The PDK used here is ASAP7 with modified .lib files: the timing, capacitance and power values were changed, while the .lef, .gds and wire RC files are unchanged. All results below are for the modified .lib, and differ from what the original PDK gives.

--- config.mk ---
export PLATFORM = asap7
export DESIGN_NAME = mplier_share_arb
export DESIGN_NICKNAME = d
export VERILOG_FILES = /design/src/rtl/mplier_pkg.sv /design/src/rtl/mplier8x8.sv /design/src/rtl/rr_arbiter_n.sv /design/src/rtl/mplier_share_arb.sv
export SDC_FILE = /design/constraint.sdc
export NUM_CORES = 1
export LEC_CHECK = 0
export BUFFER_PORTS_ARGS = -buffer_cell BUFx2_ASAP7_75t_R
export CORE_MARGIN = 2
export CORE_UTILIZATION = 57
export CORNER = TC
export DETAILED_ROUTE_END_ITERATION = 8
export PLACE_DENSITY = 0.82
export SYNTH_ARGS = -nofsm -noshare
export SYNTH_HDL_FRONTEND = slang
export SYNTH_SLANG_ARGS = --single-unit
export TC_NLDM_LIB_FILES = /design/modified/asap7sc7p5t_AO_RVT_TT_nldm_211120.lib /design/modified/asap7sc7p5t_INVBUF_RVT_TT_nldm_220122.lib /design/modified/asap7sc7p5t_OA_RVT_TT_nldm_211120.lib /design/modified/asap7sc7p5t_SIMPLE_RVT_TT_nldm_211120.lib /design/modified/asap7sc7p5t_SEQ_RVT_TT_nldm_220123.lib
--- constraint.sdc ---
# times in ps, capacitances in fF
create_clock -name clk -period 2340 [get_ports clk]
set_clock_uncertainty 10 [all_clocks]
set_input_delay 117 -clock clk [delete_from_list [all_inputs] [get_ports clk]]
set_output_delay 117 -clock clk [all_outputs]
set_load 2 [all_outputs]
--- src/rtl/mplier_pkg.sv ---
// Shared constants and the round-robin pick helper for multiplier-sharing blocks.
package mplier_pkg;

  localparam int unsigned OPER_W  = 8;
  localparam int unsigned PROD_W  = 16;
  localparam int unsigned MAX_REQ = 8;
  localparam int unsigned PTR_W   = 3;

  // One-hot grant of the first valid requester at or after ptr, wrapping modulo n.
  function automatic logic [MAX_REQ-1:0] rr_pick(input logic [MAX_REQ-1:0] valid,
                                                 input logic [PTR_W-1:0]   ptr,
                                                 input int unsigned        n);
    logic [MAX_REQ-1:0] grant;
    logic               found;
    int unsigned        pos;
    logic [PTR_W-1:0]   idx;
    grant = '0;
    found = 1'b0;
    for (int unsigned k = 0; k < MAX_REQ; k++) begin
      pos = (32'(ptr) + k) % n;
      idx = pos[PTR_W-1:0];
      if (k < n && !found && valid[idx]) begin
        grant[idx] = 1'b1;
        found      = 1'b1;
      end
    end
    return grant;
  endfunction

endpackage

--- src/rtl/mplier8x8.sv ---
// Combinational signed 8x8 multiplier; raw 16-bit two's complement product.
module mplier8x8 (
  output logic signed [15:0] product,
  input  logic signed [7:0]  a,
  input  logic signed [7:0]  b
);

  assign product = a * b;

endmodule

--- src/rtl/rr_arbiter_n.sv ---
// Round-robin arbiter: combinational pick plus a registered rotating pointer.
module rr_arbiter_n
  import mplier_pkg::*;
#(
  parameter int unsigned NUM_REQ = 4,
  parameter int unsigned ID_W    = $clog2(NUM_REQ)
) (
  input  logic               clk,
  input  logic               rst,
  input  logic               en,
  input  logic [NUM_REQ-1:0] valid,
  output logic [NUM_REQ-1:0] grant,
  output logic [ID_W-1:0]    grant_id
);

  logic [ID_W-1:0]    ptr_q;
  logic [MAX_REQ-1:0] valid_ext;
  logic [MAX_REQ-1:0] pick;

  // Widen the request vector to the helper's fixed width.
  always_comb begin
    valid_ext              = '0;
    valid_ext[NUM_REQ-1:0] = valid;
  end

  assign pick  = rr_pick(valid_ext, PTR_W'(ptr_q), NUM_REQ);
  assign grant = en ? pick[NUM_REQ-1:0] : '0;

  if (NUM_REQ < MAX_REQ) begin : g_pad
    logic unused_pick;
    assign unused_pick = ^pick[MAX_REQ-1:NUM_REQ];
  end

  // Encode the one-hot grant into an index.
  always_comb begin
    grant_id = '0;
    for (int unsigned i = 0; i < NUM_REQ; i++) begin
      if (grant[i]) grant_id = ID_W'(i);
    end
  end

  // Move the pointer just past the winner so it has lowest priority next time.
  always_ff @(posedge clk or posedge rst) begin
    if (rst) begin
      ptr_q <= '0;
    end else if (|grant) begin
      ptr_q <= (grant_id == ID_W'(NUM_REQ - 1)) ? '0 : grant_id + 1'b1;
    end
  end

endmodule

--- src/rtl/mplier_share_arb.sv ---
// Shares one combinational 8x8 multiplier among NUM_REQ requesters through a
// round-robin front end and a two-stage (operand, product) pipeline.
module mplier_share_arb
  import mplier_pkg::*;
#(
  parameter int unsigned NUM_REQ = 4,
  parameter int unsigned ID_W    = $clog2(NUM_REQ)
) (
  input  logic                      clk,
  input  logic                      rst,
  input  logic [NUM_REQ-1:0]        req_valid,
  input  logic [NUM_REQ*OPER_W-1:0] req_a,
  input  logic [NUM_REQ*OPER_W-1:0] req_b,
  output logic [NUM_REQ-1:0]        req_ready,
  output logic                      rsp_valid,
  input  logic                      rsp_ready,
  output logic [ID_W-1:0]           rsp_id,
  output logic signed [PROD_W-1:0]  rsp_product
);

  logic                     s1_valid_q;
  logic signed [OPER_W-1:0] s1_a_q;
  logic signed [OPER_W-1:0] s1_b_q;
  logic [ID_W-1:0]          s1_id_q;
  logic                     rsp_valid_q;
  logic [ID_W-1:0]          rsp_id_q;
  logic signed [PROD_W-1:0] rsp_product_q;

  logic                     adv1;
  logic                     adv2;
  logic                     xfer;
  logic [NUM_REQ-1:0]       grant;
  logic [ID_W-1:0]          grant_id;
  logic [OPER_W-1:0]        gnt_a;
  logic [OPER_W-1:0]        gnt_b;
  logic signed [PROD_W-1:0] product;

  // A stage may advance when it is empty or its successor is advancing.
  assign adv2 = !rsp_valid_q || rsp_ready;
  assign adv1 = !s1_valid_q || adv2;

  rr_arbiter_n #(
    .NUM_REQ (NUM_REQ),
    .ID_W    (ID_W)
  ) u_arb (
    .clk      (clk),
    .rst      (rst),
    .en       (adv1 && !rst),
    .valid    (req_valid),
    .grant    (grant),
    .grant_id (grant_id)
  );

  assign req_ready = grant;
  assign xfer      = |grant;

  // Select the granted requester's operands.
  always_comb begin
    gnt_a = '0;
    gnt_b = '0;
    for (int unsigned i = 0; i < NUM_REQ; i++) begin
      if (grant[i]) begin
        gnt_a = req_a[i*OPER_W +: OPER_W];
        gnt_b = req_b[i*OPER_W +: OPER_W];
      end
    end
  end

  // Stage 1: operand register in front of the multiplier array.
  always_ff @(posedge clk or posedge rst) begin
    if (rst) begin
      s1_valid_q <= 1'b0;
      s1_a_q     <= '0;
      s1_b_q     <= '0;
      s1_id_q    <= '0;
    end else if (adv1) begin
      s1_valid_q <= xfer;
      if (xfer) begin
        s1_a_q  <= gnt_a;
        s1_b_q  <= gnt_b;
        s1_id_q <= grant_id;
      end
    end
  end

  mplier8x8 u_mul (
    .product (product),
    .a       (s1_a_q),
    .b       (s1_b_q)
  );

  // Stage 2: product register driving the tagged response channel.
  always_ff @(posedge clk or posedge rst) begin
    if (rst) begin
      rsp_valid_q   <= 1'b0;
      rsp_id_q      <= '0;
      rsp_product_q <= '0;
    end else if (adv2) begin
      rsp_valid_q <= s1_valid_q;
      if (s1_valid_q) begin
        rsp_id_q      <= s1_id_q;
        rsp_product_q <= product;
      end
    end
  end

  assign rsp_valid   = rsp_valid_q;
  assign rsp_id      = rsp_id_q;
  assign rsp_product = rsp_product_q;

endmodule

--- asap7_excerpts/config.mk ---
# Some lines of asap7/config.mk
# The design's config.mk overrides what is set with ?=.
export DONT_USE_CELLS          = *x1p*_ASAP7* *xp*_ASAP7*
export DONT_USE_CELLS          += SDF* ICG*
export IO_PLACER_H             ?= M4
export IO_PLACER_V             ?= M5
export MIN_ROUTING_LAYER       ?= M2
export MIN_CLK_ROUTING_LAYER   ?= M4
export MAX_ROUTING_LAYER       ?= M7
--- asap7_excerpts/tech.lef ---
# Some lines of asap7/lef/asap7_tech_1x_201209.lef
LAYER M1
  TYPE ROUTING ;
  DIRECTION VERTICAL ;
  PITCH 0.036 ;
  WIDTH 0.018 ;
END M1
LAYER M2
  TYPE ROUTING ;
  DIRECTION HORIZONTAL ;
  WIDTH 0.018 ;
  PITCH 0.045 0.036 ;
END M2
LAYER M3
  TYPE ROUTING ;
  DIRECTION VERTICAL ;
  PITCH 0.036 ;
  WIDTH 0.018 ;
END M3
LAYER M4
  TYPE ROUTING ;
  DIRECTION HORIZONTAL ;
  PITCH 0.048 ;
  WIDTH 0.024 ;
END M4
LAYER M5
  TYPE ROUTING ;
  DIRECTION VERTICAL ;
  PITCH 0.048 ;
  WIDTH 0.024 ;
END M5
LAYER M6
  TYPE ROUTING ;
  DIRECTION HORIZONTAL ;
  PITCH 0.064 ;
  WIDTH 0.032 ;
END M6
LAYER M7
  TYPE ROUTING ;
  DIRECTION VERTICAL ;
  PITCH 0.064 ;
  WIDTH 0.032 ;
  TYPE ROUTING ;
  DIRECTION VERTICAL ;
END M7
# Some lines of asap7/lef/asap7sc7p5t_28_R_1x_220121a.lef
SITE asap7sc7p5t
  CLASS CORE ;
  SIZE 0.054 BY 0.270 ;
END asap7sc7p5t
--- asap7_excerpts/setRC.tcl ---
# Some lines of asap7/setRC.tcl
# kohm/um and fF/um, for estimates until the routed wires are extracted.
set_layer_rc -layer M2 -resistance 4.62311E-02 -capacitance 1.84542E-01
set_layer_rc -layer M3 -resistance 3.63251E-02 -capacitance 1.53955E-01
set_layer_rc -layer M4 -resistance 2.03083E-02 -capacitance 1.89434E-01
set_layer_rc -layer M5 -resistance 1.93005E-02 -capacitance 1.71593E-01
set_layer_rc -layer M6 -resistance 1.18619E-02 -capacitance 1.76146E-01
set_layer_rc -layer M7 -resistance 1.25311E-02 -capacitance 1.47030E-01
set_wire_rc -signal -resistance 3.23151E-02 -capacitance 1.73323E-01
set_wire_rc -clock -resistance 5.13971E-02 -capacitance 1.44549E-01
--- asap7_excerpts/modified/cells.lib ---
/* modified .lib: these are not the original PDK's values */
/* Excerpt of the modified library that the flow read. It holds, for a selection of cell families,
   the type with the most total area after synthesis of run 1. Some cells of the worst setup path
   after synthesis of run 1 are included. Delay tables are given for some arcs of that path, cut to
   the rows and columns near its slews and loads. Where several tables fit an arc's edges, the
   slowest sets its delay; tables that set no delay on this path are left out. Further tables are
   examples, with their first few index points only. All files have the units and conditions of the
   first. Other cells, attributes and tables are omitted. */
/* /design/modified/asap7sc7p5t_AO_RVT_TT_nldm_211120.lib (modified) */
library (asap7sc7p5t_AO_RVT_TT_nldm_211120) {
  delay_model : table_lookup;
  capacitive_load_unit (1,ff);
  leakage_power_unit : "1pW";
  time_unit : "1ps";
  voltage_unit : "1V";
  input_threshold_pct_fall : 50;
  input_threshold_pct_rise : 50;
  nom_voltage : 0.7;
  output_threshold_pct_fall : 50;
  output_threshold_pct_rise : 50;
  slew_lower_threshold_pct_fall : 10;
  slew_lower_threshold_pct_rise : 10;
  slew_upper_threshold_pct_fall : 90;
  slew_upper_threshold_pct_rise : 90;
  lu_table_template (delay_template_7x7_x1) {
    variable_1 : input_net_transition;
    variable_2 : total_output_net_capacitance;
  }
  cell (AO21x1_ASAP7_75t_R) {
    area : 0.08748;
    leakage_power () {
      value : 54.5999;
    }
    pin (Y) {
      direction : output;
      function : "(A1 * A2) + (B)";
      max_capacitance : 46.08;
    }
    pin (A1) {
      direction : input;
      capacitance : 0.628308;
      rise_capacitance : 0.628308;
      fall_capacitance : 0.618651;
    }
    pin (A2) {
      direction : input;
      capacitance : 0.644123;
      rise_capacitance : 0.644123;
      fall_capacitance : 0.643659;
    }
    pin (B) {
      direction : input;
      capacitance : 0.644933;
      rise_capacitance : 0.637896;
      fall_capacitance : 0.644933;
    }
  }
  cell (AO221x1_ASAP7_75t_R) {
    area : 0.1458;
    pin (Y) {
      direction : output;
      function : "(A1 * A2) + (B1 * B2) + (C)";
      max_capacitance : 46.08;
      timing () {
        related_pin : "C";
        timing_sense : positive_unate;
        timing_type : combinational;
        when : "(A1 * !A2 * B1 * !B2)";
        cell_fall (delay_template_7x7_x1) {
          index_1 ("20, 40, 80");
          index_2 ("1.44, 2.88");
          values ( \
            "46.1751, 53.6655", \
            "52.142, 59.662", \
            "61.6717, 69.4793" \
          );
        }
      }
    }
    pin (A1) {
      direction : input;
      capacitance : 0.533258;
      rise_capacitance : 0.525361;
      fall_capacitance : 0.533258;
    }
    pin (A2) {
      direction : input;
      capacitance : 0.494495;
      rise_capacitance : 0.491993;
      fall_capacitance : 0.494495;
    }
    pin (B1) {
      direction : input;
      capacitance : 0.585155;
      rise_capacitance : 0.584939;
      fall_capacitance : 0.585155;
    }
    pin (B2) {
      direction : input;
      capacitance : 0.547998;
      rise_capacitance : 0.547998;
      fall_capacitance : 0.541728;
    }
    pin (C) {
      direction : input;
      capacitance : 0.544274;
      rise_capacitance : 0.537035;
      fall_capacitance : 0.544274;
    }
  }
}
/* /design/modified/asap7sc7p5t_INVBUF_RVT_TT_nldm_220122.lib (modified) */
library (asap7sc7p5t_INVBUF_RVT_TT_nldm_211120) {
  lu_table_template (delay_template_7x7_x1) {
    variable_1 : input_net_transition;
    variable_2 : total_output_net_capacitance;
  }
  cell (BUFx2_ASAP7_75t_R) {
    area : 0.0729;
    leakage_power () {
      value : 92.7697;
    }
    pin (Y) {
      direction : output;
      function : "A";
      max_capacitance : 92.16;
      timing () {
        related_pin : "A";
        timing_sense : positive_unate;
        timing_type : combinational;
        cell_fall (delay_template_7x7_x1) {
          index_1 ("5, 10, 20");
          index_2 ("2.88, 5.76, 11.52");
          values ( \
            "27.973, 34.8147, 47.3963", \
            "30.1921, 37.0345, 49.6168", \
            "34.8648, 41.6202, 54.3351" \
          );
        }
      }
    }
    pin (A) {
      direction : input;
      capacitance : 0.464823;
      rise_capacitance : 0.464823;
      fall_capacitance : 0.46478;
    }
  }
  cell (INVx1_ASAP7_75t_R) {
    area : 0.04374;
    leakage_power () {
      value : 32.23;
    }
    pin (Y) {
      direction : output;
      function : "!A";
      max_capacitance : 46.08;
      timing () {
        related_pin : "A";
        timing_sense : negative_unate;
        timing_type : combinational;
        cell_fall (delay_template_7x7_x1) {
          index_1 ("80, 160");
          index_2 ("1.44, 2.88");
          values ( \
            "42.6922, 59.7539", \
            "56.23, 79.8579" \
          );
        }
      }
    }
    pin (A) {
      direction : input;
      capacitance : 0.725316;
      rise_capacitance : 0.725316;
      fall_capacitance : 0.724987;
    }
  }
}
/* /design/modified/asap7sc7p5t_OA_RVT_TT_nldm_211120.lib (modified) */
library (asap7sc7p5t_OA_RVT_TT_nldm_211120) {
  lu_table_template (delay_template_7x7_x1) {
    variable_1 : input_net_transition;
    variable_2 : total_output_net_capacitance;
  }
  cell (OA21x2_ASAP7_75t_R) {
    area : 0.10206;
    leakage_power () {
      value : 87.1328;
    }
    pin (Y) {
      direction : output;
      function : "(A1 * B) + (A2 * B)";
      max_capacitance : 92.16;
      timing () {
        related_pin : "A2";
        timing_sense : positive_unate;
        timing_type : combinational;
        cell_rise (delay_template_7x7_x1) {
          index_1 ("5, 10, 20");
          index_2 ("1.44, 2.88, 5.76");
          values ( \
            "37.0845, 43.732, 55.2488", \
            "39.7456, 46.3952, 57.9068", \
            "45.3975, 52.1079, 63.6083" \
          );
        }
      }
    }
    pin (A1) {
      direction : input;
      capacitance : 0.482575;
      rise_capacitance : 0.476016;
      fall_capacitance : 0.482575;
    }
    pin (A2) {
      direction : input;
      capacitance : 0.508855;
      rise_capacitance : 0.508014;
      fall_capacitance : 0.508855;
    }
    pin (B) {
      direction : input;
      capacitance : 0.498209;
      rise_capacitance : 0.498209;
      fall_capacitance : 0.491647;
    }
  }
}
/* /design/modified/asap7sc7p5t_SIMPLE_RVT_TT_nldm_211120.lib (modified) */
library (asap7sc7p5t_SIMPLE_RVT_TT_nldm_211120) {
  lu_table_template (delay_template_7x7_x1) {
    variable_1 : input_net_transition;
    variable_2 : total_output_net_capacitance;
  }
  power_lut_template (power_template_7x7_x1) {
    variable_1 : input_transition_time;
    variable_2 : total_output_net_capacitance;
  }
  cell (AND2x2_ASAP7_75t_R) {
    area : 0.08748;
    leakage_power () {
      value : 109.344;
    }
    pin (Y) {
      direction : output;
      function : "(A * B)";
      max_capacitance : 92.16;
      timing () {
        related_pin : "A";
        timing_sense : positive_unate;
        timing_type : combinational;
        cell_rise (delay_template_7x7_x1) {
          index_1 ("5, 10");
          index_2 ("1.44, 2.88");
          values ( \
            "29.6286, 35.0921", \
            "31.4755, 36.9225" \
          );
        }
      }
    }
    pin (A) {
      direction : input;
      capacitance : 0.541325;
      rise_capacitance : 0.541325;
      fall_capacitance : 0.526515;
    }
    pin (B) {
      direction : input;
      capacitance : 0.589481;
      rise_capacitance : 0.589148;
      fall_capacitance : 0.589481;
    }
  }
  cell (FAx1_ASAP7_75t_R) {
    area : 0.20412;
    leakage_power () {
      value : 165.507;
    }
    pin (CON) {
      direction : output;
      function : "(!A * !B) + (!A * !CI) + (!B * !CI)";
      max_capacitance : 46.08;
      timing () {
        related_pin : "A";
        timing_sense : negative_unate;
        timing_type : combinational;
        when : "(B * !CI)";
        cell_rise (delay_template_7x7_x1) {
          index_1 ("20, 40, 80");
          index_2 ("0.72, 1.44");
          values ( \
            "41.183, 51.0673", \
            "50.0783, 60.3572", \
            "62.9059, 75.3847" \
          );
        }
      }
      internal_power () {
        related_pin : "CI";
        when : "(!A * B)";
        rise_power (power_template_7x7_x1) {
          index_1 ("5, 10, 20");
          index_2 ("0.72, 1.44");
          values ( \
            "0.202233, 0.203018", \
            "0.200802, 0.201493", \
            "0.196437, 0.198534" \
          );
        }
      }
    }
    pin (SN) {
      direction : output;
      function : "(A * B * !CI) + (A * !B * CI) + (!A * B * CI) + (!A * !B * !CI)";
      max_capacitance : 46.08;
    }
    pin (A) {
      direction : input;
      capacitance : 1.82696;
      rise_capacitance : 1.82329;
      fall_capacitance : 1.82696;
    }
    pin (B) {
      direction : input;
      capacitance : 1.99671;
      rise_capacitance : 1.99586;
      fall_capacitance : 1.99671;
    }
    pin (CI) {
      direction : input;
      capacitance : 1.49446;
      rise_capacitance : 1.4923;
      fall_capacitance : 1.49446;
    }
  }
  cell (NAND2x1_ASAP7_75t_R) {
    area : 0.08748;
    leakage_power () {
      value : 87.5861;
    }
    pin (Y) {
      direction : output;
      function : "(!A) + (!B)";
      max_capacitance : 46.08;
      timing () {
        related_pin : "A";
        timing_sense : negative_unate;
        timing_type : combinational;
        cell_rise (delay_template_7x7_x1) {
          index_1 ("5, 10, 20");
          index_2 ("0.72, 1.44, 2.88");
          values ( \
            "11.8299, 15.2091, 21.8", \
            "13.7854, 17.2756, 23.8445", \
            "17.9558, 21.3801, 28.0304" \
          );
        }
      }
    }
    pin (A) {
      direction : input;
      capacitance : 0.990183;
      rise_capacitance : 0.990183;
      fall_capacitance : 0.953971;
    }
    pin (B) {
      direction : input;
      capacitance : 0.990331;
      rise_capacitance : 0.988843;
      fall_capacitance : 0.990331;
    }
  }
  cell (NOR2x1_ASAP7_75t_R) {
    area : 0.08748;
    leakage_power () {
      value : 55.8027;
    }
    pin (Y) {
      direction : output;
      function : "(!A * !B)";
      max_capacitance : 46.08;
      timing () {
        related_pin : "B";
        timing_sense : negative_unate;
        timing_type : combinational;
        cell_rise (delay_template_7x7_x1) {
          index_1 ("20, 40");
          index_2 ("1.44, 2.88, 5.76");
          values ( \
            "31.3339, 42.8135, 65.1355", \
            "40.4195, 55.164, 78.1057" \
          );
        }
      }
      internal_power () {
        related_pin : "B";
        rise_power (power_template_7x7_x1) {
          index_1 ("5, 10, 20");
          index_2 ("0.72, 1.44");
          values ( \
            "0.287382, 0.293014", \
            "0.278271, 0.286937", \
            "0.272015, 0.276633" \
          );
        }
      }
    }
    pin (A) {
      direction : input;
      capacitance : 1.22166;
      rise_capacitance : 1.17577;
      fall_capacitance : 1.22166;
    }
    pin (B) {
      direction : input;
      capacitance : 1.24096;
      rise_capacitance : 1.24096;
      fall_capacitance : 1.23795;
    }
  }
  cell (OR2x2_ASAP7_75t_R) {
    area : 0.08748;
    leakage_power () {
      value : 109.636;
    }
    pin (Y) {
      direction : output;
      function : "(A) + (B)";
      max_capacitance : 92.16;
    }
    pin (A) {
      direction : input;
      capacitance : 0.577657;
      rise_capacitance : 0.564822;
      fall_capacitance : 0.577657;
    }
    pin (B) {
      direction : input;
      capacitance : 0.593671;
      rise_capacitance : 0.593671;
      fall_capacitance : 0.592297;
    }
  }
  cell (OR3x1_ASAP7_75t_R) {
    area : 0.08748;
    pin (Y) {
      direction : output;
      function : "(A) + (B) + (C)";
      max_capacitance : 46.08;
      timing () {
        related_pin : "B";
        timing_sense : positive_unate;
        timing_type : combinational;
        cell_fall (delay_template_7x7_x1) {
          index_1 ("20, 40, 80, 160, 320");
          index_2 ("0.72, 1.44, 2.88");
          values ( \
            "48.6168, 54.2485, 63.5655", \
            "55.6508, 61.3512, 70.7447", \
            "66.24, 72.2313, 81.9549", \
            "81.9617, 88.3675, 98.5575", \
            "106.415, 113.308, 124.355" \
          );
        }
      }
    }
    pin (A) {
      direction : input;
      capacitance : 0.67432;
      rise_capacitance : 0.67432;
      fall_capacitance : 0.67193;
    }
    pin (B) {
      direction : input;
      capacitance : 0.630491;
      rise_capacitance : 0.617587;
      fall_capacitance : 0.630491;
    }
    pin (C) {
      direction : input;
      capacitance : 0.630817;
      rise_capacitance : 0.616709;
      fall_capacitance : 0.630817;
    }
  }
  cell (TIEHIx1_ASAP7_75t_R) {
    area : 0.04374;
    leakage_power () {
      value : 0.569941;
    }
    pin (H) {
      direction : output;
      function : "1";
    }
  }
  cell (XNOR2x2_ASAP7_75t_R) {
    area : 0.16038;
    leakage_power () {
      value : 158.48;
    }
    pin (Y) {
      direction : output;
      function : "(A * B) + (!A * !B)";
      max_capacitance : 92.16;
    }
    pin (A) {
      direction : input;
      capacitance : 0.982382;
      rise_capacitance : 0.978077;
      fall_capacitance : 0.982382;
    }
    pin (B) {
      direction : input;
      capacitance : 0.949751;
      rise_capacitance : 0.949751;
      fall_capacitance : 0.844128;
    }
  }
  cell (XOR2x2_ASAP7_75t_R) {
    area : 0.16038;
    pin (Y) {
      direction : output;
      function : "(A * !B) + (!A * B)";
      max_capacitance : 92.16;
      timing () {
        related_pin : "B";
        timing_sense : negative_unate;
        timing_type : combinational;
        when : "A";
        cell_rise (delay_template_7x7_x1) {
          index_1 ("20, 40, 80");
          index_2 ("1.44, 2.88, 5.76");
          values ( \
            "38.8716, 42.7754, 49.4799", \
            "44.9242, 48.8957, 55.5959", \
            "53.5616, 57.4633, 64.1584" \
          );
        }
      }
    }
    pin (A) {
      direction : input;
      capacitance : 0.930045;
      rise_capacitance : 0.847538;
      fall_capacitance : 0.930045;
    }
    pin (B) {
      direction : input;
      capacitance : 0.981751;
      rise_capacitance : 0.981751;
      fall_capacitance : 0.97398;
    }
  }
}
/* /design/modified/asap7sc7p5t_SEQ_RVT_TT_nldm_220123.lib (modified) */
library (asap7sc7p5t_SEQ_RVT_TT_nldm_220123) {
  lu_table_template (delay_template_7x7) {
    variable_1 : input_net_transition;
    variable_2 : total_output_net_capacitance;
  }
  power_lut_template (passive_power_template_7x1) {
    variable_1 : input_transition_time;
  }
  cell (DFFASRHQNx1_ASAP7_75t_R) {
    area : 0.37908;
    leakage_power () {
      value : 251.043;
    }
    pin (QN) {
      direction : output;
      function : "IQN";
      max_capacitance : 46.08;
      timing () {
        related_pin : "CLK";
        timing_sense : non_unate;
        timing_type : rising_edge;
        cell_fall (delay_template_7x7) {
          index_1 ("5, 10, 20");
          index_2 ("0.72, 1.44");
          values ( \
            "67.488, 74.9916", \
            "69.6959, 77.2167", \
            "74.0269, 81.5498" \
          );
        }
      }
    }
    pin (CLK) {
      direction : input;
      capacitance : 0.384206;
      rise_capacitance : 0.384206;
      fall_capacitance : 0.38271;
      internal_power () {
        when : "(!D * !RESETN * !SETN * !QN)";
        rise_power (passive_power_template_7x1) {
          index_1 ("5, 10");
          values ( \
            "0.275024, 0.272031" \
          );
        }
      }
    }
    pin (D) {
      direction : input;
      capacitance : 0.466194;
      rise_capacitance : 0.466194;
      fall_capacitance : 0.463767;
    }
    pin (RESETN) {
      direction : input;
      capacitance : 0.614026;
      rise_capacitance : 0.614026;
      fall_capacitance : 0.611979;
    }
    pin (SETN) {
      direction : input;
      capacitance : 0.895944;
      rise_capacitance : 0.894109;
      fall_capacitance : 0.895944;
    }
    ff (IQN,IQNN) {
      clear : "!SETN";
      clocked_on : "CLK";
      next_state : "!D";
      preset : "!RESETN";
    }
  }
}
# results with the modified .lib
# ---- After elaboration in Yosys (flattened, before gate mapping)
# Index checks and enable logic that the tools add are counted.
dict set report word_totals {
  ff_bits 40
  latchBits 0
  mem_bits_rw 0
  romBits 0
  inputBits 71
  out_inout_bits 23
  elab_cells 80
  n_memories 0
}
dict set report classes {
  n_addsub 4
  mul 1
  n_div 0
  order_cmp 8
  n_eq_ne 1
  shift 0
  muxes 36
  bitwise_logic 3
  n_reduce_logical 19
}
# op count
set op_table {}
lappend op_table {{8-bit two-way mux} 8}
lappend op_table {{4-bit two-way mux} 5}
lappend op_table {{2-bit by 4-bit < comparator with 1-bit output, second input constant} 4}
lappend op_table {{8-bit by 8-bit multiplier with 16-bit output} 1}
lappend op_table {{1-bit two-way mux} 12}
lappend op_table {{4-bit OR} 3}
lappend op_table {{1-bit binary-select mux with 2-bit select} 4}
lappend op_table {{1-bit demux with 2-bit select} 4}
lappend op_table {{2-bit by 1-bit >= comparator with 1-bit output, second input constant} 4}
lappend op_table {{1-bit logical AND} 8}
lappend op_table {{1-bit zero test} 6}
lappend op_table {{2-bit two-way mux} 3}
lappend op_table {{2-bit by 1-bit adder with 2-bit output, second input constant} 2}
lappend op_table {{2-bit adder, second input constant} 2}
lappend op_table {{2-bit AND reduction} 2}
lappend op_table {{4-bit OR reduction} 1}
lappend op_table {{2-bit equality test, second input constant} 1}
lappend op_table {{1-bit logical OR} 2}

# ---- Longest topological paths before layout
# Gate-level depths: netlist of run 1.
dict set report depth {
  word_depth 18
  mapped_depth 19
  ltp_nobuf 17
}

# ---- Hierarchy
# A second synthesis of run 1 with hierarchy kept.
dict set report hier_totals {
  cells_unflattened 644
  hier_area_um2 75.714
}
# module n_inst cells_per_inst area_each_um2 seq_area_each_um2
set modules_own_cells {}
lappend modules_own_cells {mplier8x8 1 331 36.712 0.000}
lappend modules_own_cells {mplier_share_arb 1 274 34.453 14.405}
lappend modules_own_cells {rr_arbiter_n 1 39 4.549 0.758}

# ---- Worst setup path after synthesis of run 1
# No wires, ideal clock.
dict set report synth_path {
  path_type {reg2reg}
  from {register s1_b_q[1]}
  to {register rsp_product_q[14] (netlist: rsp_product[14])}
  setup_ps 32.4
  arrival_time_ps 1263.4
  required_ps 2297.6
  path_slack_ps 1034.2
  stages_incl_launch_ff 20
  n_path_buf 3
  period_less_slack_ps 1305.8
  cell_sequence {DFFASRHQNx1 > BUFx3 > BUFx2 > OR3x1 > NOR2x1 > FAx1 > XOR2x2 > FAx1 > OR3x1 > BUFx2 > FAx1 > INVx1 > MAJx2 > OA211x2 > OA31x2 > AO221x1 > AO221x1 > OA211x2 > XOR2x2 > OA21x2}
}
dict set report synth_via {
  elab_chain_cells 1
}
# item line
set synth_lines {}
lappend synth_lines {{start: declaration} mplier_share_arb.sv:23} ;# logic signed [OPER_W-1:0] s1_b_q;
lappend synth_lines {{start signal: assignment} mplier_share_arb.sv:80} ;# s1_b_q <= gnt_b;
lappend synth_lines {{8-bit by 8-bit multiplier with 16-bit output} mplier8x8.sv:8} ;# assign product = a * b;
lappend synth_lines {{end signal: assignment} mplier_share_arb.sv:102} ;# rsp_product_q <= product;
lappend synth_lines {{end: declaration} mplier_share_arb.sv:27} ;# logic signed [PROD_W-1:0] rsp_product_q;
# No other way between the ends.
# A chain may end at the register's enable or synchronous reset.

# ---- Worst setup path in the final report of run 1
dict set report layout_path {
  from {register s1_b_q[2]}
  to {register rsp_product_q[14] (netlist: rsp_product[14])}
}
# The elaborated chain is that of the path after synthesis.

# ---- The excerpt's cells in the synthesized netlist of run 1
# cell count total_area_um2
set synth_cells_by_type {}
lappend synth_cells_by_type {DFFASRHQNx1 40 15.163}
lappend synth_cells_by_type {FAx1 44 8.981}
lappend synth_cells_by_type {NOR2x1 55 4.811}
lappend synth_cells_by_type {XNOR2x2 28 4.491}
lappend synth_cells_by_type {INVx1 93 4.068}
lappend synth_cells_by_type {OA21x2 31 3.164}
lappend synth_cells_by_type {AO21x1 35 3.062}
lappend synth_cells_by_type {XOR2x2 17 2.726}
lappend synth_cells_by_type {OR2x2 28 2.449}
lappend synth_cells_by_type {BUFx2 33 2.406}
lappend synth_cells_by_type {NAND2x1 22 1.925}
lappend synth_cells_by_type {AND2x2 19 1.662}
lappend synth_cells_by_type {OR3x1 17 1.487}
lappend synth_cells_by_type {AO221x1 5 0.729}
lappend synth_cells_by_type {TIEHIx1 1 0.044}
lappend synth_cells_by_type {{other types (26)} 85 11.766}
lappend synth_cells_by_type {{all cells} 553 68.934}

# ---- Slew, load and delay along the worst setup path after synthesis of run 1
# No wires, ideal clock.
dict set report synth_path_start {
  path_type {reg2reg}
  launch_clk_at_ps 0.0
}
# cell pins edges input_transition_ps fanout load_fF cell_delay_ps
set synth_arcs {}
lappend synth_arcs {DFFASRHQNx1 CLK->QN rise->fall 0.0 1 0.55 63.5}
lappend synth_arcs {BUFx3 A->Y fall->fall 25.3 6 4.13 35.8}
lappend synth_arcs {BUFx2 A->Y fall->fall 18.6 10 9.24 48.6}
lappend synth_arcs {OR3x1 B->Y fall->fall 45.6 2 2.48 69.7}
lappend synth_arcs {NOR2x1 B->Y fall->rise 37.8 1 1.82 43.3}
lappend synth_arcs {FAx1 A->SN rise->fall 54.0 2 2.15 134.0}
lappend synth_arcs {XOR2x2 A->Y fall->fall 95.1 1 1.49 51.5}
lappend synth_arcs {FAx1 CI->CON fall->rise 15.0 4 5.43 101.6}
lappend synth_arcs {FAx1 CON->SN rise->fall 192.8 3 2.36 90.2}
lappend synth_arcs {OR3x1 B->Y fall->fall 113.8 1 0.46 70.7}
lappend synth_arcs {BUFx2 A->Y fall->fall 19.9 3 3.91 37.2}
lappend synth_arcs {FAx1 A->CON fall->rise 23.1 1 0.73 42.6}
lappend synth_arcs {INVx1 A->Y rise->fall 121.6 2 1.58 51.7}
lappend synth_arcs {MAJx2 A->Y fall->fall 61.7 3 1.41 71.7}
lappend synth_arcs {OA211x2 A2->Y fall->fall 23.6 1 0.77 63.6}
lappend synth_arcs {OA31x2 A1->Y fall->fall 29.5 2 1.53 53.2}
lappend synth_arcs {AO221x1 C->Y fall->fall 24.8 3 2.50 53.1}
lappend synth_arcs {AO221x1 B1->Y fall->fall 32.7 1 0.34 41.0}
lappend synth_arcs {OA211x2 B->Y fall->fall 14.2 1 0.97 66.8}
lappend synth_arcs {XOR2x2 B->Y fall->rise 27.5 1 0.51 38.6}
lappend synth_arcs {OA21x2 A2->Y rise->rise 9.3 1 0.47 34.9}
dict set report synth_capture {
  arrival_time_ps 1263.4
  required_ps 2297.6
  path_slack_ps 1034.2
}

# results with the modified .lib
==> key figures, run 1 <==
Outcome
  • Status: completed

Clock network
  • Root Buffer: BUFx4
  • # clock sinks: 40
  • # resized after CTS: 0
  • Setup Fix Bufs, Post-CTS: 0
  • Cts hold-fix bufs: 0
  • CTS tree: done
  • Htree depth: 2
  • Later-pin clock latency in the skew report: 74 ps
  • Clk slew on worst S/H paths: 31 ps
  • Longest Clk Path Bufs: 2
  • Num CTS Buffers: 5

Synthesis
  • Synth Flop Type: DFFASRHQNx1
  • Cell Area, Synth: 68.93 um2
  • Async SR Flop Fraction: 100.0%
  • Simple-gate share of the synthesized area: 20.62%
  • Largest family of logic cells by synthesized area: compound AO/OA/AOI/OAI gates
  • Complex-gate fraction of the synthesized area: 20.79%
  • Cells after synthesis: 553
  • Seq cells post-synth: 40
  • Avg Cell Area, Syn: 0.1247 um2
  • XOR/XNOR share of the synthesized area: 10.47%
  • Register area share after synthesis: 22.00%
  • Synth unique cells: 41
  • Total of warnings raised by yosys: 1
  • Adder-cell share of the synthesized area: 14.93%

Placement
  • DP Wirelength: 1089 um
  • PortBufs: 93
  • GP Congestion: 0.5922

STA
  • RSZ-0062 raised after global routing: false
  • Fmax achieved: 668.5 MHz
  • Final period util: 63.93%
  • Max-slew violations: 0
  • Max_slew headroom: 6.830%
  • Final setup viols: 0
  • Worst slew pin tran: 298.1 ps
  • Hold Vio Cnt, Final: 0
  • Setup TNS: 0 ps
  • Post-route minimum period: 1496 ps

Critical path
  • CP Max Fanout: 13
  • Critical path arrival: 1540 ps
  • Setup crit start kind: flip-flop
  • Worst setup EP type: flip-flop
  • CP Class: flip-flop to flip-flop
  • Data required, critical path: 2384 ps

Layout
  • Most common cell after layout, fill and taps aside: BUFx2
  • Multi-input gate area in the final layout: 46.06 um2
  • Register area: 15.16 um2
  • Fillers: 603
  • NumNets Final: 764
  • Share of layout cells above drive strength 1: 40.77%
  • Area growth syn-to-layout: 12.16%
  • Ant. Diodes: 0
  • Commonest non-fill, non-tap cells in the layout: 93 x BUFx2, 92 x INVx1, 55 x NOR2x1

Flow run
  • Max_cap viols: 0

Global route
  • Global-route wire length before repair: 2112 um
  • Vias in the first global route: 4544
  • Largest net degree at the start of global routing: 41
  • Total GRT Usage: 6.778%
  • GRT overflow: 0

Routing
  • DR DRC count: 0
  • DRT iter0 DRCs: 94
  • Vias per inst: 6.533
  • WL M3: 601 um
  • M4 WL post-DR: 214 um
  • Routed via count: 4769
  • Routed wire length: 1269 um
  • DRT M2 WL: 436 um
  • Drt wl/cell: 1.738 um
  • Post-route ant nets: 0
  • Drt first pass iters: 4

Floorplanning
  • Die W: 15.00 um
  • Core Rows: 40
  • Die H: 15.00 um
  • IO Pins: 94
  • Die area: 224.9 um2
  • Initial Utilization: 58.51%
  • Core area: 117.8 um2

Hold path
  • Class of the most critical hold timing path: input pin to flip-flop
## cells in the mapped netlist (2+ instances only)
master / n / share of area, %
OR3x1: 17 / 2.2
AO222x2: 17 / 4.3
XNOR2x2: 28 / 6.5
INVx1: 93 / 5.9
MAJx2: 10 / 1.9
NAND3x1: 2 / 0.47
OAI21x1: 4 / 0.68
AOI211x1: 4 / 1.0
OR2x2: 28 / 3.6
AND3x1: 5 / 0.63
OA21x2: 31 / 4.6
BUFx3: 7 / 0.89
AOI21x1: 5 / 0.85
OA31x2: 2 / 0.63
OA211x2: 5 / 0.85
BUFx2: 33 / 3.5
DFFASRHQNx1: 40 / 22
AO221x1: 5 / 1.1
OAI22x1: 4 / 0.85
NAND2x1: 22 / 2.8
AND2x2: 19 / 2.4
AO21x1: 35 / 4.4
XOR2x2: 17 / 4.0
OR4x1: 5 / 0.74
FAx1: 44 / 13
NOR2x1: 55 / 7.0
AO32x1: 2 / 0.34
## flip-flops by register name, summed over array words and instances, names as in the netlist
name / flops
s1_valid_q: 1
u_arb.ptr_q: 2
rsp_valid: 1
s1_id_q: 2
s1_a_q: 8
s1_b_q: 8
rsp_id: 2
rsp_product: 16
## stage by stage
stage | area (um2) | hold WS, ps | std cells | util [%] | worst slack [ps]
floorplan | 70.64 | 67.75 | 592 | - | 1034
global placement | 76.22 | 71.18 | 722 | 64.70 | 883.8
detailed placement | 76.22 | 71.28 | 722 | 64.70 | 841.8
CTS | 77.32 | 63.65 | 730 | 65.63 | 847.7
global route | 77.32 | 62.96 | 730 | 65.63 | 785.9
finish | 77.32 | 63.97 | 730 | 65.63 | 844.1
## logic make-up after synthesis
group | Yosys count
AOI/OAI and AO/OA | 118
xor gates and xnor gates | 45
adders and majority gates | 54
buffers and inverters | 137
DFF | 40
other | 1
and+or+nand+nor | 158
## area by class of cell
type / count / share of cell area [%]
Tie cell: 40 / 2.263
Clock buffer: 7 / 1.339
Sequential cell: 40 / 19.61
Multi-Input combinational cell: 375 / 59.57
Tap cell: 80 / 3.017
Inverter: 94 / 5.355
Clock inverter: 1 / 0.07543
Timing Repair Buffer: 93 / 8.769
## worst max-delay path, stage by stage, from the launching register on
cell	delay [ps]
DFFASRHQNx1	155
NOR2x1	92
FAx1	157
INVx1	51
FAx1	94
INVx1	51
FAx1	105
INVx1	50
FAx1	223
OA211x2	185
OA31x2	58
AO221x1	56
AO221x1	44
OA211x2	69
XOR2x2	39
OA21x2	35
## per-layer routing
| layer | vias to the layer above | track usage [%] | share of wire [%] |
|---|---|---|---|
| M5 | 0 | 1.133 | 1.3 |
| M2 | 2588 | 13.97 | 34 |
| M6 | 0 | 0 | 0 |
| M1 | 1839 | - | - |
| M7 | - | 0 | 0 |
| M4 | 25 | 4.795 | 17 |
| M3 | 317 | 13.29 | 47 |
## path summary, 6_finish.rpt
kind | slack [ps] | cells after the start | end | startpoint
min | 64 | 3 | s1_a_q[2] | req_a[2]
min reg2reg | 70 | 1 | rsp_product[0] | rsp_product[0]
max | 844 | 15 | rsp_product[14] | s1_b_q[2]
max in group asynchronous | 2172 | 2 | rsp_product[8] | rst
max reg2reg | 844 | 15 | rsp_product[14] | s1_b_q[2]
min in group asynchronous | 94 | 2 | u_arb.ptr_q[1] | rst
Power of run 1 is not shown: default switching activity piles up to over one toggle a cycle in this logic, so the estimate is an artifact.
==> inputs of run 2 (changes only) <==
==> constraint.sdc (replaced) <==
# times in ps, capacitances in fF
create_clock -name clk -period 1390 [get_ports clk]
set_clock_uncertainty 10 [all_clocks]
set_input_delay 69.5 -clock clk [delete_from_list [all_inputs] [get_ports clk]]
set_output_delay 69.5 -clock clk [all_outputs]
set_load 2 [all_outputs]
# results with the modified .lib
==> run 2 against run 1 <==
Compared with the run above:
- via count grew 3.0%
- non-clock buffer count grew 28
- count of clock-buffer cells in the layout shrank 1
- flip-flop and latch count is the same
- global-route usage grew 0.18 points
- setup slack lost 800 ps
- final cell count grew 3.8%
- die area is the same
- critical path type unchanged
- critical endpoint unchanged
==> key figures, run 2 (same netlist as run 1, synthesis figures left out) <==
Routing
  • Routed via count: 4913 (+3.0%)
  • Post-route ant nets: 0 (unchanged)
  • Routed wire length: 1307 um (+3.0%)
  • Drt first pass iters: 4 (unchanged)
  • WL M3: 628 um (+4.5%)
  • Vias per inst: 6.482 (-0.79%)
  • DRT M2 WL: 435 um (-0.23%)
  • Drt wl/cell: 1.724 um (-0.81%)
  • DRT iter0 DRCs: 119 (+27%)
  • M4 WL post-DR: 227 um (+6.1%)
  • DR DRC count: 0 (unchanged)

Global route
  • GRT overflow: 0 (unchanged)
  • GR M3 Demand/Resource: 13.59% (+0.30 points)
  • GR M4 Demand/Resource: 4.743% (-0.052 points)
  • Routing usage on M2: 14.61% (+0.64 points)
  • Largest net degree at the start of global routing: 41 (unchanged)
  • Total GRT Usage: 6.956% (+0.18 points)
  • Grt peak-use layer: M2
  • Vias in the first global route: 4723 (+3.9%)
  • Global-route wire length before repair: 2162 um (+2.4%)

Flow run
  • Max_cap viols: 0 (unchanged)

Critical path
  • Cells on worst reg2reg path: 18 (+3)
  • FF-to-FF Start: s1_b_q[3]
  • Delay-heaviest family, CP: adder cells
  • Data required, critical path: 1432 ps (-953 ps)
  • CP max stage delay: 203 ps (-20 ps)
  • Worst setup EP type: flip-flop
  • Max stage delay cell, worst path: FAx1
  • CP Buf/Inv Count: 4 (+1)
  • CP Max Fanout: 9 (-4)
  • Reg2reg setup slack: 47 ps (-798 ps)
  • Crit path cell chain: BUFx3 > OR4x1 > INVx1 > FAx1 > BUFx3 > XOR2x2 > FAx1 > OR3x1 > FAx1 > INVx1 > MAJx2 > OA211x2 > OA31x2 > AO221x1 > AO221x1 > OA211x2 > XOR2x2 > OA21x2
  • Critical path arrival: 1385 ps (-155 ps)
  • Reg2reg end: rsp_product[14]
  • CP Class: flip-flop to flip-flop
  • Most used cell, CP: FAx1
  • Setup crit start kind: flip-flop

STA
  • Max_slew headroom: 19.01% (+12 points)
  • Hold Vio Cnt, Final: 0 (unchanged)
  • Worst slew pin tran: 259.2 ps (-38.99 ps)
  • Fmax achieved: 744.3 MHz (+11%)
  • Setup TNS: 0 ps (unchanged)
  • Final period util: 96.65% (+33 points)
  • Post-route minimum period: 1343 ps (-152.4 ps)
  • Max-slew violations: 0 (unchanged)
  • Final setup viols: 0 (unchanged)
  • RSZ-0062 raised after global routing: false

Layout
  • Area growth syn-to-layout: 15.55%
  • Share of layout cells above drive strength 1: 43.22% (+2.4 points)
  • Most common cell after layout, fill and taps aside: BUFx2
  • Commonest non-fill, non-tap cells in the layout: 93 x BUFx2, 92 x INVx1, 55 x NOR2x1
  • Ant. Diodes: 0 (unchanged)
  • NumNets Final: 792 (+3.7%)
  • Max reg flops: 16 (unchanged)

Hold path
  • WHS Path Cells: 3 (unchanged)
  • Min-delay src: req_a[2]
  • Class of the most critical hold timing path: input pin to flip-flop
  • Hold Path Sink: s1_a_q[2]

Clock network
  • Later-pin clock latency in the skew report: 75 ps (about the same)
  • Longest Clk Path Bufs: 2 (unchanged)
  • # resized after CTS: 0 (unchanged)
  • Setup Fix Bufs, Post-CTS: 0 (unchanged)
  • Clk slew on worst S/H paths: 33 ps (+2 ps)
  • Htree depth: 2 (unchanged)
  • Num CTS Buffers: 5 (unchanged)
  • CTS tree: done
  • # clock sinks: 40 (unchanged)
  • Root Buffer: BUFx4
  • Cts hold-fix bufs: 0 (unchanged)

Floorplanning
  • Core Rows: 40 (unchanged)
  • IO Pins: 94 (unchanged)
  • Die H: 15.00 um (unchanged)
  • Core area: 117.8 um2 (unchanged)
  • Initial Utilization: 58.51% (unchanged)
  • Die area: 224.9 um2 (unchanged)
  • Die W: 15.00 um (unchanged)

Placement
  • PortBufs: 93 (unchanged)
  • DP Wirelength: 1127 um (+3.5%)
  • GP Congestion: 0.5940 (+0.30%)

Outcome
  • Status: completed
[run 2: cell count changes in the layout (fill, tap and decap cells not counted)]
cell,before,now
BUFx10,1,0
BUFx3,0,28
INVx4,0,1
[run 2: final cells by class]
class,count,area [um2]
timing repair buffer,121,9.229
fill,591,38.16
tie,40,1.750
inverter,94,4.141
clock buffer,6,0.8311
multi-input combinational,375,46.06
tap,80,2.333
clock inverter,2,0.1458
sequential,40,15.16
[run 2: stage by stage]
stage          cell area [um2]  setup WS, ps  utilization (%)  hold WS, ps  instances
2_1_floorplan            70.64         84.21                -        67.75        592
3_3_place_gp             78.24         29.29            66.41        71.19        745
3_5_place_dp             78.24         2.902            66.41        73.52        745
4_1_cts                  79.21         2.596            67.24        12.13        753
5_1_grt                  79.65         1.858            67.61        14.01        758
6_report                 79.65         46.50            67.61        14.55        758
[run 2: worst max path at each step]
| stage | startpoint | to | slack [ps] | cells after the start |
|---|---|---|---|---|
| floorplan | s1_b_q[1] | rsp_product[14] | 84 | 19 |
| detailed placement | s1_b_q[3] | rsp_product[14] | 3 | 17 |
| finish | s1_b_q[3] | rsp_product[14] | 47 | 18 |
| global route | s1_b_q[2] | rsp_product[14] | 2 | 16 |
| global placement | s1_b_q[3] | rsp_product[14] | 29 | 17 |
| CTS | s1_b_q[3] | rsp_product[14] | 3 | 17 |
[run 2: layer usage]
| metal | up-vias | share of wire, % |
|---|---|---|
| M1 | 1894 | - |
| M5 | 0 | 1.2 |
| M6 | 0 | 0 |
| M2 | 2665 | 33 |
| M4 | 20 | 17 |
| M3 | 334 | 48 |
| M7 | - | 0 |
[run 2: worst reg2reg max path, stage by stage (launching register included)]
cell	delay (ps)
DFFASRHQNx1	139
BUFx3	63
OR4x1	64
INVx1	32
FAx1	84
BUFx3	41
XOR2x2	30
FAx1	203
OR3x1	103
FAx1	60
INVx1	52
MAJx2	74
OA211x2	69
OA31x2	54
AO221x1	56
AO221x1	44
OA211x2	69
XOR2x2	39
OA21x2	36
Power of run 2 is left out for the same reason.
==> inputs of run 3 (changes only) <==
--- a/config.mk
+++ b/config.mk
@@ -6,11 +6,13 @@
 export NUM_CORES = 1
 export LEC_CHECK = 0
 export BUFFER_PORTS_ARGS = -buffer_cell BUFx2_ASAP7_75t_R
+export CELL_PAD_IN_SITES_DETAIL_PLACEMENT = 1
+export CELL_PAD_IN_SITES_GLOBAL_PLACEMENT = 1
 export CORE_MARGIN = 2
-export CORE_UTILIZATION = 57
+export CORE_UTILIZATION = 45
 export CORNER = TC
 export DETAILED_ROUTE_END_ITERATION = 8
-export PLACE_DENSITY = 0.82
+export PLACE_DENSITY_LB_ADDON = 0.1
 export SYNTH_ARGS = -nofsm -noshare
 export SYNTH_HDL_FRONTEND = slang
 export SYNTH_SLANG_ARGS = --single-unit
# results with the modified .lib
==> run 3 against run 2 <==
Compared with the run above:
- worst hold slack got worse by 1.8 ps
- wire length rose by 9.5%
- fmax rose by 0.25%
- largest cell class unchanged
==> key figures, run 3 (same netlist as run 1, synthesis figures left out) <==
Clock network
  • # clock sinks: 40 (unchanged)
  • Htree depth: 2 (unchanged)
  • Root Buffer: BUFx4
  • Clk slew on worst S/H paths: 31 ps (-2 ps)
  • Later-pin clock latency in the skew report: 76 ps (about the same)
  • Num CTS Buffers: 5 (unchanged)
  • Longest Clk Path Bufs: 2 (unchanged)
  • CTS tree: done

Critical path
  • Data required, critical path: 1433 ps (about the same)
  • Most used cell, CP: FAx1
  • Crit path cell chain: NOR2x1 > FAx1 > INVx1 > FAx1 > XOR2x2 > FAx1 > FAx1 > INVx1 > MAJx2 > OA211x2 > OA31x2 > AO221x1 > AO221x1 > OA211x2 > XOR2x2 > OA21x2
  • Critical path arrival: 1383 ps (-3 ps)
  • CP Max Fanout: 9 (unchanged)
  • Setup crit start kind: flip-flop
  • Delay-heaviest family, CP: adder cells
  • Worst path depth: 16 (-2)
  • CP max stage delay: 184 ps (-19 ps)
  • CP Buf/Inv Count: 2 (-2)
  • Cells on worst reg2reg path: 16 (-2)
  • Worst setup EP type: flip-flop
  • CP Class: flip-flop to flip-flop
  • Max stage delay cell, worst path: FAx1

Placement
  • Placed insts: 755 (+1.3%)
  • PortBufs: 93 (unchanged)
  • Worst slack, placed: -12.17 ps (-15.07 ps)
  • DP Wirelength: 1240 um (+10%)
  • GP Congestion: 0.5819 (-2.0%)

Layout
  • Most common cell after layout, fill and taps aside: BUFx2
  • Post-Route Utilization: 53.73% (-14 points)
  • Register area: 15.16 um2 (unchanged)
  • Max reg flops: 16 (unchanged)
  • Fillers: 1129 (+91%)
  • Share of layout cells above drive strength 1: 43.63% (+0.42 points)
  • Multi-input gate area in the final layout: 46.06 um2 (unchanged)
  • Area growth syn-to-layout: 16.60%
  • Commonest non-fill, non-tap cells in the layout: 93 x BUFx2, 92 x INVx1, 55 x NOR2x1
  • Ant. Diodes: 0 (unchanged)
  • Final std cells w/o fill: 773 (+2.0%)
  • NumNets Final: 797 (+0.63%)

STA
  • Fmax achieved: 746.2 MHz (+0.25%)
  • Max-slew violations: 0 (unchanged)
  • Worst slew pin tran: 271.0 ps (+11.88 ps)
  • Post-route minimum period: 1340 ps (-3.406 ps)
  • Max_slew headroom: 15.30% (-3.7 points)
  • RSZ-0062 raised after global routing: false
  • Final setup viols: 0 (unchanged)
  • Hold Vio Cnt, Final: 0 (unchanged)
  • Worst hold slack: 12.70 ps (-1.849 ps)
  • Final period util: 96.41% (-0.25 points)
  • Setup ws final: 49.91 ps (+3.406 ps)

Floorplanning
  • Die H: 16.38 um (+9.2%)
  • Initial Utilization: 46.08% (-12 points)
  • Die W: 16.38 um (+9.2%)
  • IO Pins: 94 (unchanged)
  • Core Rows: 45 (+13%)
  • Core area: 149.6 um2 (+27%)
  • Die area: 268.2 um2 (+19%)

Routing
  • DR DRC count: 0 (unchanged)
  • DRT iter0 DRCs: 91 (-24%)
  • Routed via count: 4845 (-1.4%)
  • Drt first pass iters: 3 (-1)
  • Vias per inst: 6.268 (-3.3%)
  • Drt wl/cell: 1.851 um (+7.4%)
  • Routed wire length: 1431 um (+9.5%)
  • Post-route ant nets: 0 (unchanged)

Global route
  • Routing usage on M2: 12.98% (-1.6 points)
  • Vias in the first global route: 4831 (+2.3%)
  • GRT overflow: 0 (unchanged)
  • Global-route wire length before repair: 2342 um (+8.3%)
  • Largest net degree at the start of global routing: 41 (unchanged)
  • Total GRT Usage: 6.576% (-0.38 points)
  • GR M3 Demand/Resource: 12.96% (-0.64 points)
  • GR M4 Demand/Resource: 4.951% (+0.21 points)
  • Grt peak-use layer: M2

Hold path
  • WHS Path Cells: 3 (unchanged)
  • Class of the most critical hold timing path: input pin to flip-flop

Flow run
  • Max_cap viols: 0 (unchanged)

Outcome
  • Status: completed
## run 3: final cells by class
| type | count | share of cell area [%] |
|---|---|---|
| well taps | 90 | 3.265 |
| inverters | 94 | 5.151 |
| flip-flops and latches | 40 | 18.86 |
| repair buffers | 126 | 12.03 |
| tie cells | 40 | 2.177 |
| clock buffers | 6 | 1.034 |
| multi-input cells | 375 | 57.30 |
| clock inverters | 2 | 0.1814 |
## run 3: final timing paths
| path | startpoint | end | slack (ps) |
|---|---|---|---|
| setup / recovery | s1_b_q[3] | rsp_product[14] | 50 |
| min in group asynchronous | rst | s1_valid_q | 45 |
| hold reg to reg | rsp_product[0] | rsp_product[0] | 71 |
| hold / removal | req_a[2] | s1_a_q[2] | 13 |
| setup reg to reg | s1_b_q[3] | rsp_product[14] | 50 |
| max in group asynchronous | rst | rsp_product[14] | 1269 |
## run 3: what timing repair did
item,CTS,global route
setup buffers,2,8
resized for setup,0,0
endpoints found under the setup margin,1,1
hold buffers,0,0
pin swaps,2,3
## run 3: routing by layer
layer  share of wire (%)  routed length, um  vias up
M1                     -                  -     1904
M2                    36                513     2710
M3                    48                680      199
M4                    15                215       32
M5                   1.5                 21        0
M6                     0                  0        0
M7                     0                  0        -
## run 3: tightest hold or removal path, delay by kind of cell
kind                   cells  cell delay [ps]
buffers and inverters      1               20
AO/OA/AOI/OAI              2               31
## run 3: stage by stage
stage / setup TNS (ps) / area, um2
floorplan: 0 / 70.64
global placement: 0 / 78.53
detailed placement: -12.17 / 78.53
CTS: 0 / 79.68
global route: 0 / 80.38
finish: 0 / 80.38
Power of run 3 is left out for the same reason.
